[config.mk]
export PLATFORM = ihp-sg13g2
export DESIGN_NAME = cpu_mem_bridge
export DESIGN_NICKNAME = d
export VERILOG_FILES = /design/src/rtl/cpu_mem_bridge.sv
export SDC_FILE = /design/constraint.sdc
export NUM_CORES = 1
export LEC_CHECK = 0
export BUFFER_PORTS_ARGS = -buffer_cell sg13g2_buf_2
export CORE_UTILIZATION = 45
export DETAILED_ROUTE_END_ITERATION = 8
export PLACE_DENSITY_LB_ADDON = 0.08
export SLEW_MARGIN = 20
export SYNTH_ARGS = -nofsm -noshare
export SYNTH_HDL_FRONTEND = slang
export SYNTH_SLANG_ARGS = --single-unit
[constraint.sdc]
create_clock -name clk -period 2.8 [get_ports clk]
set_clock_uncertainty 0.05 [all_clocks]
set_input_delay 0.14 -clock clk [delete_from_list [all_inputs] [get_ports clk]]
set_output_delay 0.14 -clock clk [all_outputs]
set_load 0.01 [all_outputs]
[src/rtl/cpu_mem_bridge.sv]
// cpu_mem_bridge: connects a CPU fetch port and a load/store port to a single
// synchronous RAM, one request in flight at a time.
//
// Ports:
//   clk, rst                          clock, asynchronous active-low reset
//   PC, Inst_Req_Valid/Ready          instruction fetch request
//   Instruction, Inst_Valid/Ready     instruction response
//   Address, MemWrite, MemRead,
//   Write_data, Write_strb,
//   Mem_Req_Ready                     data request (data wins arbitration)
//   Read_data, Read_data_Valid/Ready  load response
//   mem_addr, mem_en, mem_wen,
//   mem_wdata, mem_rdata              synchronous RAM port (1-cycle read)
//   perf_req_cnt, perf_stall_cnt      accepted requests / response stall cycles
module cpu_mem_bridge #(
    parameter int unsigned ADDR_W = 16
) (
    input  logic              clk,
    input  logic              rst,
    input  logic [31:0]       PC,
    input  logic              Inst_Req_Valid,
    output logic              Inst_Req_Ready,
    output logic [31:0]       Instruction,
    output logic              Inst_Valid,
    input  logic              Inst_Ready,
    input  logic [31:0]       Address,
    input  logic              MemWrite,
    input  logic              MemRead,
    input  logic [31:0]       Write_data,
    input  logic [3:0]        Write_strb,
    output logic              Mem_Req_Ready,
    output logic [31:0]       Read_data,
    output logic              Read_data_Valid,
    input  logic              Read_data_Ready,
    output logic [ADDR_W-1:0] mem_addr,
    output logic              mem_en,
    output logic [3:0]        mem_wen,
    output logic [31:0]       mem_wdata,
    input  logic [31:0]       mem_rdata,
    output logic [31:0]       perf_req_cnt,
    output logic [31:0]       perf_stall_cnt
);

    localparam int unsigned DATA_W = 32;
    localparam int unsigned STRB_W = 4;

    typedef enum logic [1:0] {IDLE, ACCESS, CAPT, RESP} state_e;
    typedef enum logic [1:0] {KIND_FETCH, KIND_LOAD, KIND_STORE} kind_e;

    state_e              state_q, state_d;
    kind_e               kind_q, kind_d;
    logic [ADDR_W-1:0]   addr_q, addr_d;
    logic [DATA_W-1:0]   wdata_q, wdata_d;
    logic [STRB_W-1:0]   strb_q, strb_d;
    logic [DATA_W-1:0]   resp_q, resp_d;
    logic [DATA_W-1:0]   req_cnt_q, req_cnt_d;
    logic [DATA_W-1:0]   stall_cnt_q, stall_cnt_d;

    logic data_req;
    logic resp_ready;
    logic unused_addr_bits;

    assign data_req   = MemRead | MemWrite;
    assign resp_ready = (kind_q == KIND_FETCH) ? Inst_Ready : Read_data_Ready;

    // Byte-offset and out-of-range address bits are dropped (address wraps).
    assign unused_addr_bits = ^{PC, Address};

    // State and request/response registers
    always_ff @(posedge clk or negedge rst) begin
        if (!rst) begin
            state_q     <= IDLE;
            kind_q      <= KIND_FETCH;
            addr_q      <= '0;
            wdata_q     <= '0;
            strb_q      <= '0;
            resp_q      <= '0;
            req_cnt_q   <= '0;
            stall_cnt_q <= '0;
        end else begin
            state_q     <= state_d;
            kind_q      <= kind_d;
            addr_q      <= addr_d;
            wdata_q     <= wdata_d;
            strb_q      <= strb_d;
            resp_q      <= resp_d;
            req_cnt_q   <= req_cnt_d;
            stall_cnt_q <= stall_cnt_d;
        end
    end

    // Next-state, request capture and counters
    always_comb begin
        state_d     = state_q;
        kind_d      = kind_q;
        addr_d      = addr_q;
        wdata_d     = wdata_q;
        strb_d      = strb_q;
        resp_d      = resp_q;
        req_cnt_d   = req_cnt_q;
        stall_cnt_d = stall_cnt_q;

        case (state_q)
            IDLE: begin
                if (data_req || Inst_Req_Valid) begin
                    // Data port has priority; write+read together counts as a store.
                    addr_d    = data_req ? Address[ADDR_W+1:2] : PC[ADDR_W+1:2];
                    kind_d    = MemWrite ? KIND_STORE : (MemRead ? KIND_LOAD : KIND_FETCH);
                    wdata_d   = Write_data;
                    strb_d    = Write_strb;
                    req_cnt_d = req_cnt_q + DATA_W'(1);
                    state_d   = ACCESS;
                end
            end
            ACCESS: begin
                state_d = (kind_q == KIND_STORE) ? IDLE : CAPT;
            end
            CAPT: begin
                resp_d  = mem_rdata;
                state_d = RESP;
            end
            RESP: begin
                if (resp_ready) begin
                    state_d = IDLE;
                end else begin
                    stall_cnt_d = stall_cnt_q + DATA_W'(1);
                end
            end
            default: begin
                state_d = IDLE;
            end
        endcase
    end

    // Handshake outputs are held low while reset is asserted.
    assign Mem_Req_Ready  = rst && (state_q == IDLE);
    assign Inst_Req_Ready = rst && (state_q == IDLE) && !data_req;

    assign Inst_Valid      = (state_q == RESP) && (kind_q == KIND_FETCH);
    assign Read_data_Valid = (state_q == RESP) && (kind_q == KIND_LOAD);
    assign Instruction     = resp_q;
    assign Read_data       = resp_q;

    // RAM port; an all-zero-strobe store issues no RAM cycle at all.
    assign mem_addr  = addr_q;
    assign mem_wdata = wdata_q;
    assign mem_en    = (state_q == ACCESS) && ((kind_q != KIND_STORE) || (strb_q != '0));
    assign mem_wen   = ((state_q == ACCESS) && (kind_q == KIND_STORE)) ? strb_q : '0;

    assign perf_req_cnt   = req_cnt_q;
    assign perf_stall_cnt = stall_cnt_q;

endmodule

==> summary.md, run 1 <==
| Metric | Value |
|---|---|
| Status | `complete, but fails checks` |
| Failing checks | `max-fanout violations` |
| Worst Setup EP | `perf_req_cnt[26]` |
| Die Y | `between 200 and 250 um` |
| Post-CTS sizing | `0` |
| Final WL | `around 31,000 um` |
| Worst Path Required | `2.98 ns` |
| Final setup TNS | `0 ns` |
| Gr ovfl total | `0` |
| Nets | `1,165` |
| Final std cells w/o fill | `roughly 1,000` |
| Netlist Area Pre-Place | `~0.012 sq mm` |
| Post-detailed-route DRC marker count | `0` |
| RSZ-0062 raised after global routing | `no` |
| Synth Warn # | `1` |
| Sequential area share after synthesis | `about 60%` |
| Synth Flop Type | `dfrbpq_1` |
| CTS buffer count | `49` |
| Hpwl dp | `between 20,000 and 25,000 um` |
| Vias | `roughly 5,800` |
| Final setup fails | `0` |
| Crit. End Element | `register` |
| DR iter-0 viols | `roughly 270` |
| Min-delay src | `Address[4]` |
| CP Launch Type | `register` |
| Avg WL per Cell | `about 30 um` |
| Max cap viols | `0` |
| Synth-to-Final Area Change | `46.09%` |
| Root Buffer | `buf_8` |
| Share of cells above drive strength 1 | `33.24%` |
| Reg-to-reg endpoint | `perf_req_cnt[26]` |
| Crit path kind | `reg -> reg` |
| Largest net degree at the start of global routing | `17` |
| Core Region | `0.02692 sq mm` |
| CP max FO | `8` |
| CTS tree | `done` |
| Pwr per Cell Area | `496.1 mW/mm^2` |
| Leak Pwr | `between 700 and 800 nW` |
| I/O Buffers | `291` |
| DR vias/cell | `approximately 5.7` |
| Max-fanout violation count | `1` |
| Net Count, Synth | `734` |
| Final GP Congestion | `0.6202` |
| Final ANT Viol Nets | `0` |
| Ports | `between 300 and 400` |
| Crit path from | `state_q[0]` |
| # rows | `between 40 and 50` |
| Period utilization | `~62%` |
| DRT Pass-1 Iters | `4` |
| Yosys reg bits | `152` |
| Metal4 wire len | `835 um` |
| Clock sinks | `152` |
| Antenna diodes | `0` |
| Rel. slew slack | `around 83%` |
| R2R depth | `6` |
| Tot Pwr | `8.977 mW` |
| Initial antenna violation count | `0` |
| Die Wd | `200.9 um` |
| Tap cells | `0` |
| Tmin final | `1.733 ns` |
| WL Metal3 | `approximately 13,000 um` |
| Synth unique cells | `27` |
| Initial Utilization | `46.01%` |
| Area post-placement | `approximately 0.015 sq mm` |
| Maximum clock rate | `a little under 0.6 GHz` |
| Hold Violations, Final | `0` |
| Critical Path AT | `1.91 ns` |
| Crit Reg-Reg Startpoint | `state_q[0]` |
| Reg-to-reg slack, setup | `1.07 ns` |
| First-pass GRT wire length | `~46,000 um` |
| Hold/Removal Path Class | `in -> reg` |
| DP Cell Count | `between 800 and 900` |
| Syn_area_per_cell | `approximately 21 sq um` |
| Later-pin clock latency in the skew report | `0.36 ns` |
| Die area | `between 0.04 and 0.05 sq mm` |
| Worst slew pin tran | `about 0.43 ns` |
| Final Util | `about 67%` |
| Cells after synthesis | `595` |
| Clock-pin slew on the worst setup and hold paths | `about 0.03 ns` |
| Worst VDD drop | `~0.0058 V` |
| Clock Path Buffers | `3` |
| Number of global-route vias before repair | `approximately 6,300` |
| Routed length on Metal2 | `roughly 17,000 um` |
| Max Slew Vio Count | `0` |
| Final Cell Area | `~0.018 sq mm` |
| H-Tree Depth | `5` |
| GRT Overall Usage | `9.996%` |
[placed cells by master (no fill, tap or decap)]
| cell type | Yosys | layout |
|---|---|---|
| nor2b_1 | 19 | 19 |
| dlygate4sd3_1 | 0 | 100 |
| o21ai_1 | 3 | 3 |
| or2_1 | 2 | 2 |
| xnor2_1 | 16 | 16 |
| nand2_1 | 16 | 16 |
| a21oi_1 | 33 | 33 |
| inv_1 | 21 | 29 |
| and3_1 | 3 | 3 |
| buf_16 | 0 | 16 |
| nor2_1 | 24 | 24 |
| and2_1 | 13 | 13 |
| nor3_1 | 16 | 16 |
| dfrbpq_1 | 152 | 152 |
| a22oi_1 | 1 | 1 |
| nor4_2 | 1 | 1 |
| nand4_1 | 14 | 14 |
| nand2b_1 | 1 | 1 |
| or3_1 | 1 | 1 |
| buf_2 | 10 | 291 |
| mux2_1 | 69 | 69 |
| nor2_2 | 1 | 1 |
| nand2_2 | 1 | 1 |
| xor2_1 | 48 | 48 |
| buf_8 | 0 | 33 |
| nor4_1 | 43 | 43 |
| buf_1 | 59 | 60 |
| and4_1 | 10 | 10 |
| nand3_1 | 16 | 16 |
[cells by family after synthesis]
logic type                count (synthesis)  synth area share [%]
xor gates and xnor gates                 64                 7.501
and+or+nand+nor                         181                 14.20
muxes                                    69                 10.11
AOI/OAI and AO/OA                        37                 2.725
DFF                                     152                 60.12
buffers and inverters                    92                 5.347
[timing repair]
| item | CTS | global route |
|---|---|---|
| hold endpoints to repair | 89 | 0 |
| setup buffers | 0 | 0 |
| hold buffers | 100 | 0 |
| endpoints found under the setup margin | 0 | 0 |
[how the worst min path moves through the flow]
stage          slack, ns            endpoint  cells after the start
2_1_floorplan       0.19      Instruction[0]                      0
3_3_place_gp        0.22    perf_req_cnt[31]                      1
3_5_place_dp        0.22  perf_stall_cnt[31]                      1
4_1_cts            0.002           kind_q[0]                      4
5_1_grt             0.01         mem_addr[2]                      4
6_report            0.01         mem_addr[2]                      4
[per-layer routing]
metal	share of wire [%]	vias up	GRT usage (%)
Metal5	0	-	0
Metal4	2.7	0	0.6084
Metal3	43	93	15.07
Metal2	55	2739	25.45
Metal1	-	3015	-
[layout make-up]
cell class	instances	area, sq um
fill	1209	8823
sequential	152	7446
clock inverter	8	43.55
clock buffer	49	1504
timing repair buffer	451	4708
multi-input combinational	351	4277
inverter	21	114.3
[per-stage QoR]
stage | worst slack [ns] | hold WS (ns)
final | 1.067 | 0.01317
after global routing | 0.9072 | 0.01435
after detailed placement | 1.072 | 0.2218
after CTS | 1.064 | 0.002416
after global placement | 1.121 | 0.2161
after floorplan | 1.625 | 0.1856
[critical path, stage by stage (launching register included)]
cell      delay, ns
dfrbpq_1       0.21
nor2_2         0.16
nand4_1        0.41
buf_1          0.23
buf_1          0.15
nor4_1         0.21
xor2_1         0.17
[flip-flops by register name, summed over array words and instances (netlist names)]
register,cells
Instruction,32
kind_q,2
mem_addr,16
mem_wdata,32
perf_req_cnt,32
perf_stall_cnt,32
state_q,2
strb_q,4
[synth_stat cells (all sizes together) (14+ instances only)]
cell | number | area share, %
dfrbpq | 152 | 60
buf | 71 | 4.4
mux2 | 69 | 10
xor2 | 48 | 5.6
nor4 | 44 | 4.0
a21oi | 33 | 2.4
nor2 | 25 | 1.5
inv | 21 | 0.92
nor2b | 19 | 1.4
nand2 | 17 | 1.0
nand3 | 16 | 1.2
nor3 | 16 | 1.2
xnor2 | 16 | 1.9
nand4 | 14 | 1.2
[report_power, final]
part           switching, mW  internal (mW)
combinational           1.04           1.18
clock                  0.728           1.70
sequential             0.369           3.97
total                   2.13           6.84
Power figures use the tool's default switching activity.
==> inputs of run 2 (changes only) <==
Settings changed: ABC_AREA from default to 1.
Clock period 2.8 ns to 1.62 ns, I/O delays scaled along.
==> run 2 against run 1 <==
Compared with the run above:
- the run ends with max-fanout violations, negative setup slack unresolved
- critical endpoint is now perf_stall_cnt[29]
- final cell count increased by 5.4%
- combinational power increased by 76%
- via count decreased by 0.12%
- routed wire length increased by 2.6%
- total power increased by 72%
- register-to-register slack got worse by 1.1 ns
- global-route usage increased by 0.66 points
- setup slack got worse by 1.1 ns
- sequential power increased by 68%
- worst hold slack improved by 0.0083 ns
==> summary.md, run 2 <==
| Metric | Value |
|---|---|
| Worst VDD drop | `0.01156 V (+98%)` |
| DP Worst Slack | `-0.03346 ns (-1.106 ns)` |
| Maximum clock rate | `0.5986 GHz (+3.8%)` |
| Number of global-route vias before repair | `6,167 (-2.0%)` |
| Cells after synthesis | `573 (-3.7%)` |
| Final setup TNS | `-0.2568 ns (-0.2568 ns)` |
| Final GP Congestion | `0.6216 (+0.23%)` |
| Failing checks | `max-fanout violations, negative setup slack` |
| Rel. slew slack | `89.07% (+6.0 points)` |
| Net Count, Synth | `712 (-3.0%)` |
| Fin worst setup slack | `-0.05045 ns (-1.117 ns)` |
| Max Slew Vio Count | `0 (unchanged)` |
| I/O Buffers | `291 (unchanged)` |
| Initial antenna violation count | `0 (unchanged)` |
| H-Tree Depth | `5 (unchanged)` |
| Layer carrying the most global-route usage | `Metal2` |
| Period utilization | `103.1% (+41 points)` |
| Share of cells above drive strength 1 | `36.76% (+3.5 points)` |
| Crit path kind | `reg -> reg` |
| Antenna diodes | `0 (unchanged)` |
| Root Buffer | `buf_8` |
| Final setup fails | `8 (+8)` |
| Post-synth top area cell | `dfrbpq_1` |
| Leak Pwr | `639.9 nW (-11%)` |
| Max-fanout violation count | `1 (unchanged)` |
| Ports | `324 (unchanged)` |
| Count leader, synth | `dfrbpq_1` |
| Crit. End Element | `register` |
| Grt Metal2 use | `28.15% (+2.7 points)` |
| Status | `complete, but fails checks` |
| Top cells by area, synth | `dfrbpq_1 (63%), mux2_1 (10%), nand2_1 (3.1%)` |
| Tap cells | `0 (unchanged)` |
| Nets | `1,220 (+4.7%)` |
| First-pass GRT wire length | `46,730 um (+1.8%)` |
| GRT Overall Usage | `10.66% (+0.66 points)` |
| Metal3 Resource Use GR | `15.73% (+0.66 points)` |
| Syn_area_per_cell | `20.60 sq um (-1.0%)` |
| Clock-pin slew on the worst setup and hold paths | `0.03 ns (about the same)` |
| Synth-to-Final Area Change | `55.23%` |
| Critical path's slowest cell | `dfrbpq_2` |
| Die area | `0.03880 sq mm (-3.9%)` |
| CP cell instances | `inv_2, nand2_2, nand2_2, nand3_1, buf_4, nor3_2, nand4_1, nor3_2, nand4_1, buf_4, buf_1, inv_2, nand2b_2, nor2_2, xor2_1` |
| Most common cell after layout, fill and taps aside | `buf_2` |
| Netlist Area Pre-Place | `0.01180 sq mm (-4.7%)` |
| RSZ-0062 raised after global routing | `yes` |
| Core Region | `0.02560 sq mm (-4.9%)` |
| CTS buffer count | `49 (unchanged)` |
| Die Y | `197.0 um (-2.0%)` |
| Max incr delay on CP | `0.20 ns (-0.21 ns)` |
| Synth Warn # | `1 (unchanged)` |
| Final ANT Viol Nets | `0 (unchanged)` |
| GR Layer Usage Metal4 | `0.1371% (-0.47 points)` |
| Post-detailed-route DRC marker count | `0 (unchanged)` |
| Hpwl dp | `22,370 um (-0.22%)` |
| Commonest cells after routing, fill and taps aside | `buf_2 (304), dfrbpq_1 (144), dlygate4sd3_1 (103), buf_1 (94), mux2_1 (66)` |
| DR iter-0 viols | `245 (-8.2%)` |
| Hold/Removal Path Class | `in -> async` |
| Synth cell count leaders | `dfrbpq_1 (152), mux2_1 (66), nand2_1 (51), buf_1 (47), o21ai_1 (39)` |
| Worst slew pin tran | `0.2740 ns (-0.1517 ns)` |
| CP Launch Type | `register` |
| Clock Path Buffers | `3 (unchanged)` |
| Initial Utilization | `46.10% (+0.090 points)` |
| CP max FO | `5 (-3)` |
| Synth top area share | `63.08% (+3.0 points)` |
| Clock sinks | `152 (unchanged)` |
| Pwr per Cell Area | `841.5 mW/mm^2 (+70%)` |
| Gr ovfl total | `0 (unchanged)` |
| Vias | `5,840 (-0.12%)` |
| Sequential area share after synthesis | `63.08% (+3.0 points)` |
| Later-pin clock latency in the skew report | `0.37 ns (about the same)` |
| DR vias/cell | `5.368 (-5.3%)` |
| Max cap viols | `0 (unchanged)` |
| # rows | `42 (-2.3%)` |
| Final WL | `31,620 um (+2.6%)` |
| Die Wd | `197.0 um (-2.0%)` |
| Synth Flop Type | `dfrbpq_1` |
| Largest net degree at the start of global routing | `17 (unchanged)` |
| DRT Pass-1 Iters | `4 (unchanged)` |
| Tmin final | `1.670 ns (-0.06285 ns)` |
| Synth unique cells | `26 (-3.7%)` |
| Critical Path AT | `1.86 ns (-0.05 ns)` |
| Yosys reg bits | `152 (unchanged)` |
| CTS tree | `done` |
| Avg WL per Cell | `29.07 um (-2.7%)` |
| Worst Path Required | `1.81 ns (-1.17 ns)` |
| Filler cells | `1,067 (-12%)` |
| Hold Violations, Final | `0 (unchanged)` |
## run 2: changes by cell type after synthesis, sizes merged, moves of 10 or more
cell	before	now
o21ai	3	39
buf	71	49
nor4	44	3
xor2	48	15
and4	10	0
nand2b	1	20
nand2	17	52
inv	21	40
a21oi	33	23
## run 2: worst paths after layout
check	slack (ns)	end	start	cells past startpoint
worst max-delay path	-0.05	perf_stall_cnt[29]	kind_q[1]	15
worst min-delay path	0.02	mem_wdata[13]	rst	2
worst max register to register	-0.05	perf_stall_cnt[29]	kind_q[1]	15
worst min register to register	0.23	perf_stall_cnt[31]	perf_stall_cnt[31]	1
max in group asynchronous	0.99	Instruction[21]	rst	4
min in group clk	0.04	state_q[0]	Inst_Req_Valid	5
## run 2: area by class of cell
type                    instances  area (sq um)  area share [%]
clock buffers                  50          1511           8.248
repair buffers                506          5238           28.59
inverters                      40         234.1           1.277
clock inverters                 8         43.55          0.2376
flip-flops and latches        152          7461           40.72
multi-input cells             332          3836           20.93
## run 2: metal layers
layer / vias to the layer above / routed length [um] / part of all wire [%]
Metal1: 3024 / - / -
Metal2: 2716 / 17680 / 56
Metal3: 100 / 13220 / 42
Metal4: 0 / 715 / 2.3
Metal5: - / 0 / 0
## run 2: what timing repair did
item / 4_1_cts / 5_1_grt
hold endpoints to repair: 86 / 0
setup buffers: 25 / 14
hold buffers: 103 / 0
cloned: 0 / 0
pin swaps: 11 / 13
setup endpoints to repair: 5 / 29
gates resized for setup: 5 / 22
## run 2: logic make-up (layout without fill, tap and decap cells)
logic type	count (synthesis)	count (layout)	synth area share (%)
AND/OR/NAND/NOR	166	166	12.33
flip-flops	152	152	63.08
buffers and inverters	89	604	5.011
multiplexers	66	66	10.14
AO/OA/AOI/OAI	62	62	4.765
XOR/XNOR	38	38	4.673
## run 2: per-stage QoR
step	hold slack, ns	total power, mW	cell area, sq um	util (%)	cells
2_1_floorplan	0.1280	9.052	11840	-	573
3_3_place_gp	0.2188	10.68	14720	57.48	894
3_5_place_dp	0.2246	10.76	14720	57.48	894
4_1_cts	0.01102	15.30	18170	70.95	1080
5_1_grt	0.01584	16.02	18320	71.56	1088
6_report	0.02144	15.42	18320	71.56	1088
## run 2: worst max-delay path, delay by kind of cell (launching register included)
family,cells,cell delay [ns]
simple gates,9,0.83
flops,1,0.20
xor+xnor,1,0.10
buf+inv,5,0.37
## run 2: report_power, final
group	total (mW)	internal, mW	switching [mW]
registers	7.29	6.76	0.526
clock network	4.24	2.95	1.29
logic	3.90	2.06	1.84
total	15.4	11.8	3.66
==> inputs of run 3 (changes only) <==
Settings changed: SKIP_LAST_GASP from default to 1.
==> run 3 against run 2 <==
Compared with the run above:
- via count hardly changed
- highest routed layer unchanged
- routed wire length is 0.26% lower
- combinational power hardly changed
- the flow still finishes with violations (max-fanout violations, negative setup slack)
==> summary.md, run 3 (synthesis results as in run 2) <==
| Metric | Value |
|---|---|
| Maximum clock rate | `0.6002 GHz (+0.26%)` |
| Gr ovfl total | `0 (unchanged)` |
| Most common cell after layout, fill and taps aside | `buf_2` |
| Final ANT Viol Nets | `0 (unchanged)` |
| Worst VDD drop | `0.01066 V (-7.8%)` |
| Die area | `0.03880 sq mm (unchanged)` |
| Avg WL per Cell | `28.99 um (-0.26%)` |
| Nets | `1,220 (unchanged)` |
| Worst Path Required | `1.81 ns (about the same)` |
| Critical path's slowest cell | `dfrbpq_2` |
| Share of cells above drive strength 1 | `36.49% (-0.28 points)` |
| Later-pin clock latency in the skew report | `0.37 ns (about the same)` |
| Critical Path AT | `1.86 ns (about the same)` |
| Final WL | `31,540 um (-0.26%)` |
| Tap cells | `0 (unchanged)` |
| CP Launch Type | `register` |
| H-Tree Depth | `5 (unchanged)` |
| Pwr per Cell Area | `840.9 mW/mm^2 (about the same)` |
| Clock Path Buffers | `3 (unchanged)` |
| Clock sinks | `152 (unchanged)` |
| Max incr delay on CP | `0.20 ns (about the same)` |
| Hold/Removal Path Class | `in -> async` |
| Max Slew Vio Count | `0 (unchanged)` |
| Initial Utilization | `46.10% (unchanged)` |
| DR vias/cell | `5.364 (about the same)` |
| Buf+Inv Stages, Crit Path | `5 (unchanged)` |
| Status | `complete, but fails checks` |
| Leak Pwr | `640.6 nW (+0.12%)` |
| DR iter-0 viols | `241 (-1.6%)` |
| First-pass GRT wire length | `46,730 um (unchanged)` |
| CP max FO | `5 (unchanged)` |
| Rel. slew slack | `89.07% (about the same)` |
| Final GP Congestion | `0.6216 (unchanged)` |
| Period utilization | `102.8% (-0.27 points)` |
| Vias | `5,836 (-0.068%)` |
| Tmin final | `1.666 ns (-0.004410 ns)` |
| Failing checks | `max-fanout violations, negative setup slack` |
| RSZ-0062 raised after global routing | `yes` |
| Core Region | `0.02560 sq mm (unchanged)` |
| Crit. End Element | `register` |
| Final setup fails | `8 (unchanged)` |
| Final std cells w/o fill | `1,088 (unchanged)` |
| Max-fanout violation count | `1 (unchanged)` |
| Number of global-route vias before repair | `6,167 (unchanged)` |
| Crit path kind | `reg -> reg` |
| Initial antenna violation count | `0 (unchanged)` |
| Multi-input logic area | `0.003836 sq mm (unchanged)` |
| Tot Pwr | `15.39 mW (-0.19%)` |
| # rows | `42 (unchanged)` |
| CP top delay family | `simple AND/OR/NAND/NOR gates` |
| Hpwl dp | `22,370 um (unchanged)` |
| CTS tree | `done` |
| GRT Overall Usage | `10.66% (unchanged)` |
| Clock-pin slew on the worst setup and hold paths | `0.03 ns (about the same)` |
| CTS buffer count | `49 (unchanged)` |
| Die Wd | `197.0 um (unchanged)` |
| Filler cells | `1,068 (+0.094%)` |
| Worst slew pin tran | `0.2739 ns (-0.00004125 ns)` |
| Commonest cells after routing, fill and taps aside | `buf_2 (302), dfrbpq_1 (144), dlygate4sd3_1 (103), buf_1 (97), mux2_1 (66)` |
| Synth-to-Final Area Change | `55.06%` |
| Reg area | `0.007461 sq mm (unchanged)` |
| DP Cell Count | `894 (unchanged)` |
| Largest net degree at the start of global routing | `17 (unchanged)` |
| Post-detailed-route DRC marker count | `0 (unchanged)` |
| Die Y | `197.0 um (unchanged)` |
| CP cell instances | `inv_2, nand2_2, nand2_2, nand3_1, buf_4, nor3_2, nand4_1, nor3_2, nand4_1, buf_4, buf_1, inv_2, nand2b_2, nor2_2, xor2_1` |
| I/O Buffers | `291 (unchanged)` |
| Max cap viols | `0 (unchanged)` |
| Hold Violations, Final | `0 (unchanged)` |
| Root Buffer | `buf_8` |
| Fin worst setup slack | `-0.04604 ns (+0.004410 ns)` |
| Antenna diodes | `0 (unchanged)` |
| DRT Pass-1 Iters | `4 (unchanged)` |
| Ports | `324 (unchanged)` |
==> run 3: cell types whose count changed in the layout (fill, tap and decap cells not counted) <==
cell   previous run  this run
buf_2           304       302
buf_1            94        97
buf_8            37        36
==> run 3: final timing paths <==
check                                         from            endpoint  slack [ns]  depth (start not counted)
min in group clk                    Inst_Req_Valid          state_q[0]        0.04                          5
worst max register to register           kind_q[1]  perf_stall_cnt[29]       -0.05                         15
worst min register to register  perf_stall_cnt[31]  perf_stall_cnt[31]        0.23                          1
worst min-delay path                           rst       mem_wdata[13]        0.02                          2
worst max-delay path                     kind_q[1]  perf_stall_cnt[29]       -0.05                         15
max in group asynchronous                      rst     Instruction[21]        0.99                          4
==> run 3: worst reg2reg max path, stage delays in order, from the launching register on <==
cell and delay [ns]:
dfrbpq_2 0.20, inv_2 0.04, nand2_2 0.05, nand2_2 0.03, nand3_1 0.08, buf_4 0.10
nor3_2 0.10, nand4_1 0.17, nor3_2 0.14, nand4_1 0.13, buf_4 0.12, buf_1 0.07
inv_2 0.04, nand2b_2 0.07, nor2_2 0.06, xor2_1 0.10
==> run 3: power by group <==
group	total (mW)	switching, mW	internal [mW]
logic	3.87	1.83	2.04
registers	7.29	0.526	6.76
clock network	4.23	1.29	2.95
total	15.4	3.65	11.7
==> run 3: layout make-up <==
class	count	area share, %
clock buffer	50	8.257
clock inverter	8	0.2379
inverter	40	1.279
multi-input combinational	332	20.96
sequential	152	40.76
timing repair buffer	506	28.51
==> run 3: through the flow <==
stage	worst slack (ns)	cell area (sq um)	hold slack, ns	util, %	TNS [ns]
after global routing	-0.1602	18300	0.01584	71.49	-2.123
after CTS	-0.03536	18170	0.01102	70.95	-0.07584
final	-0.04604	18300	0.02144	71.49	-0.2271
after detailed placement	-0.03346	14720	0.2246	57.48	-0.04362
after global placement	0.03194	14720	0.2188	57.48	0
after floorplan	-0.1515	11840	0.1280	-	-0.9284
==> run 3: metal layers <==
layer   vias up  share of wire, %  wire [um]  track usage [%]
Metal4        0               2.2        709           0.1371
Metal3      100                42      13220            15.73
Metal2     2712                56      17610            28.15
Metal1     3024                 -          -                -
Metal5        -                 0          0                0
==> run 3: repair_timing <==
| action | 4_1_cts | 5_1_grt |
|---|---|---|
| hold endpoints to repair | 86 | 0 |
| hold buffers | 103 | 0 |
| setup buffers | 25 | 14 |
| setup endpoints to repair | 5 | 29 |
| pin swaps | 11 | 13 |
| gates resized for setup | 5 | 18 |
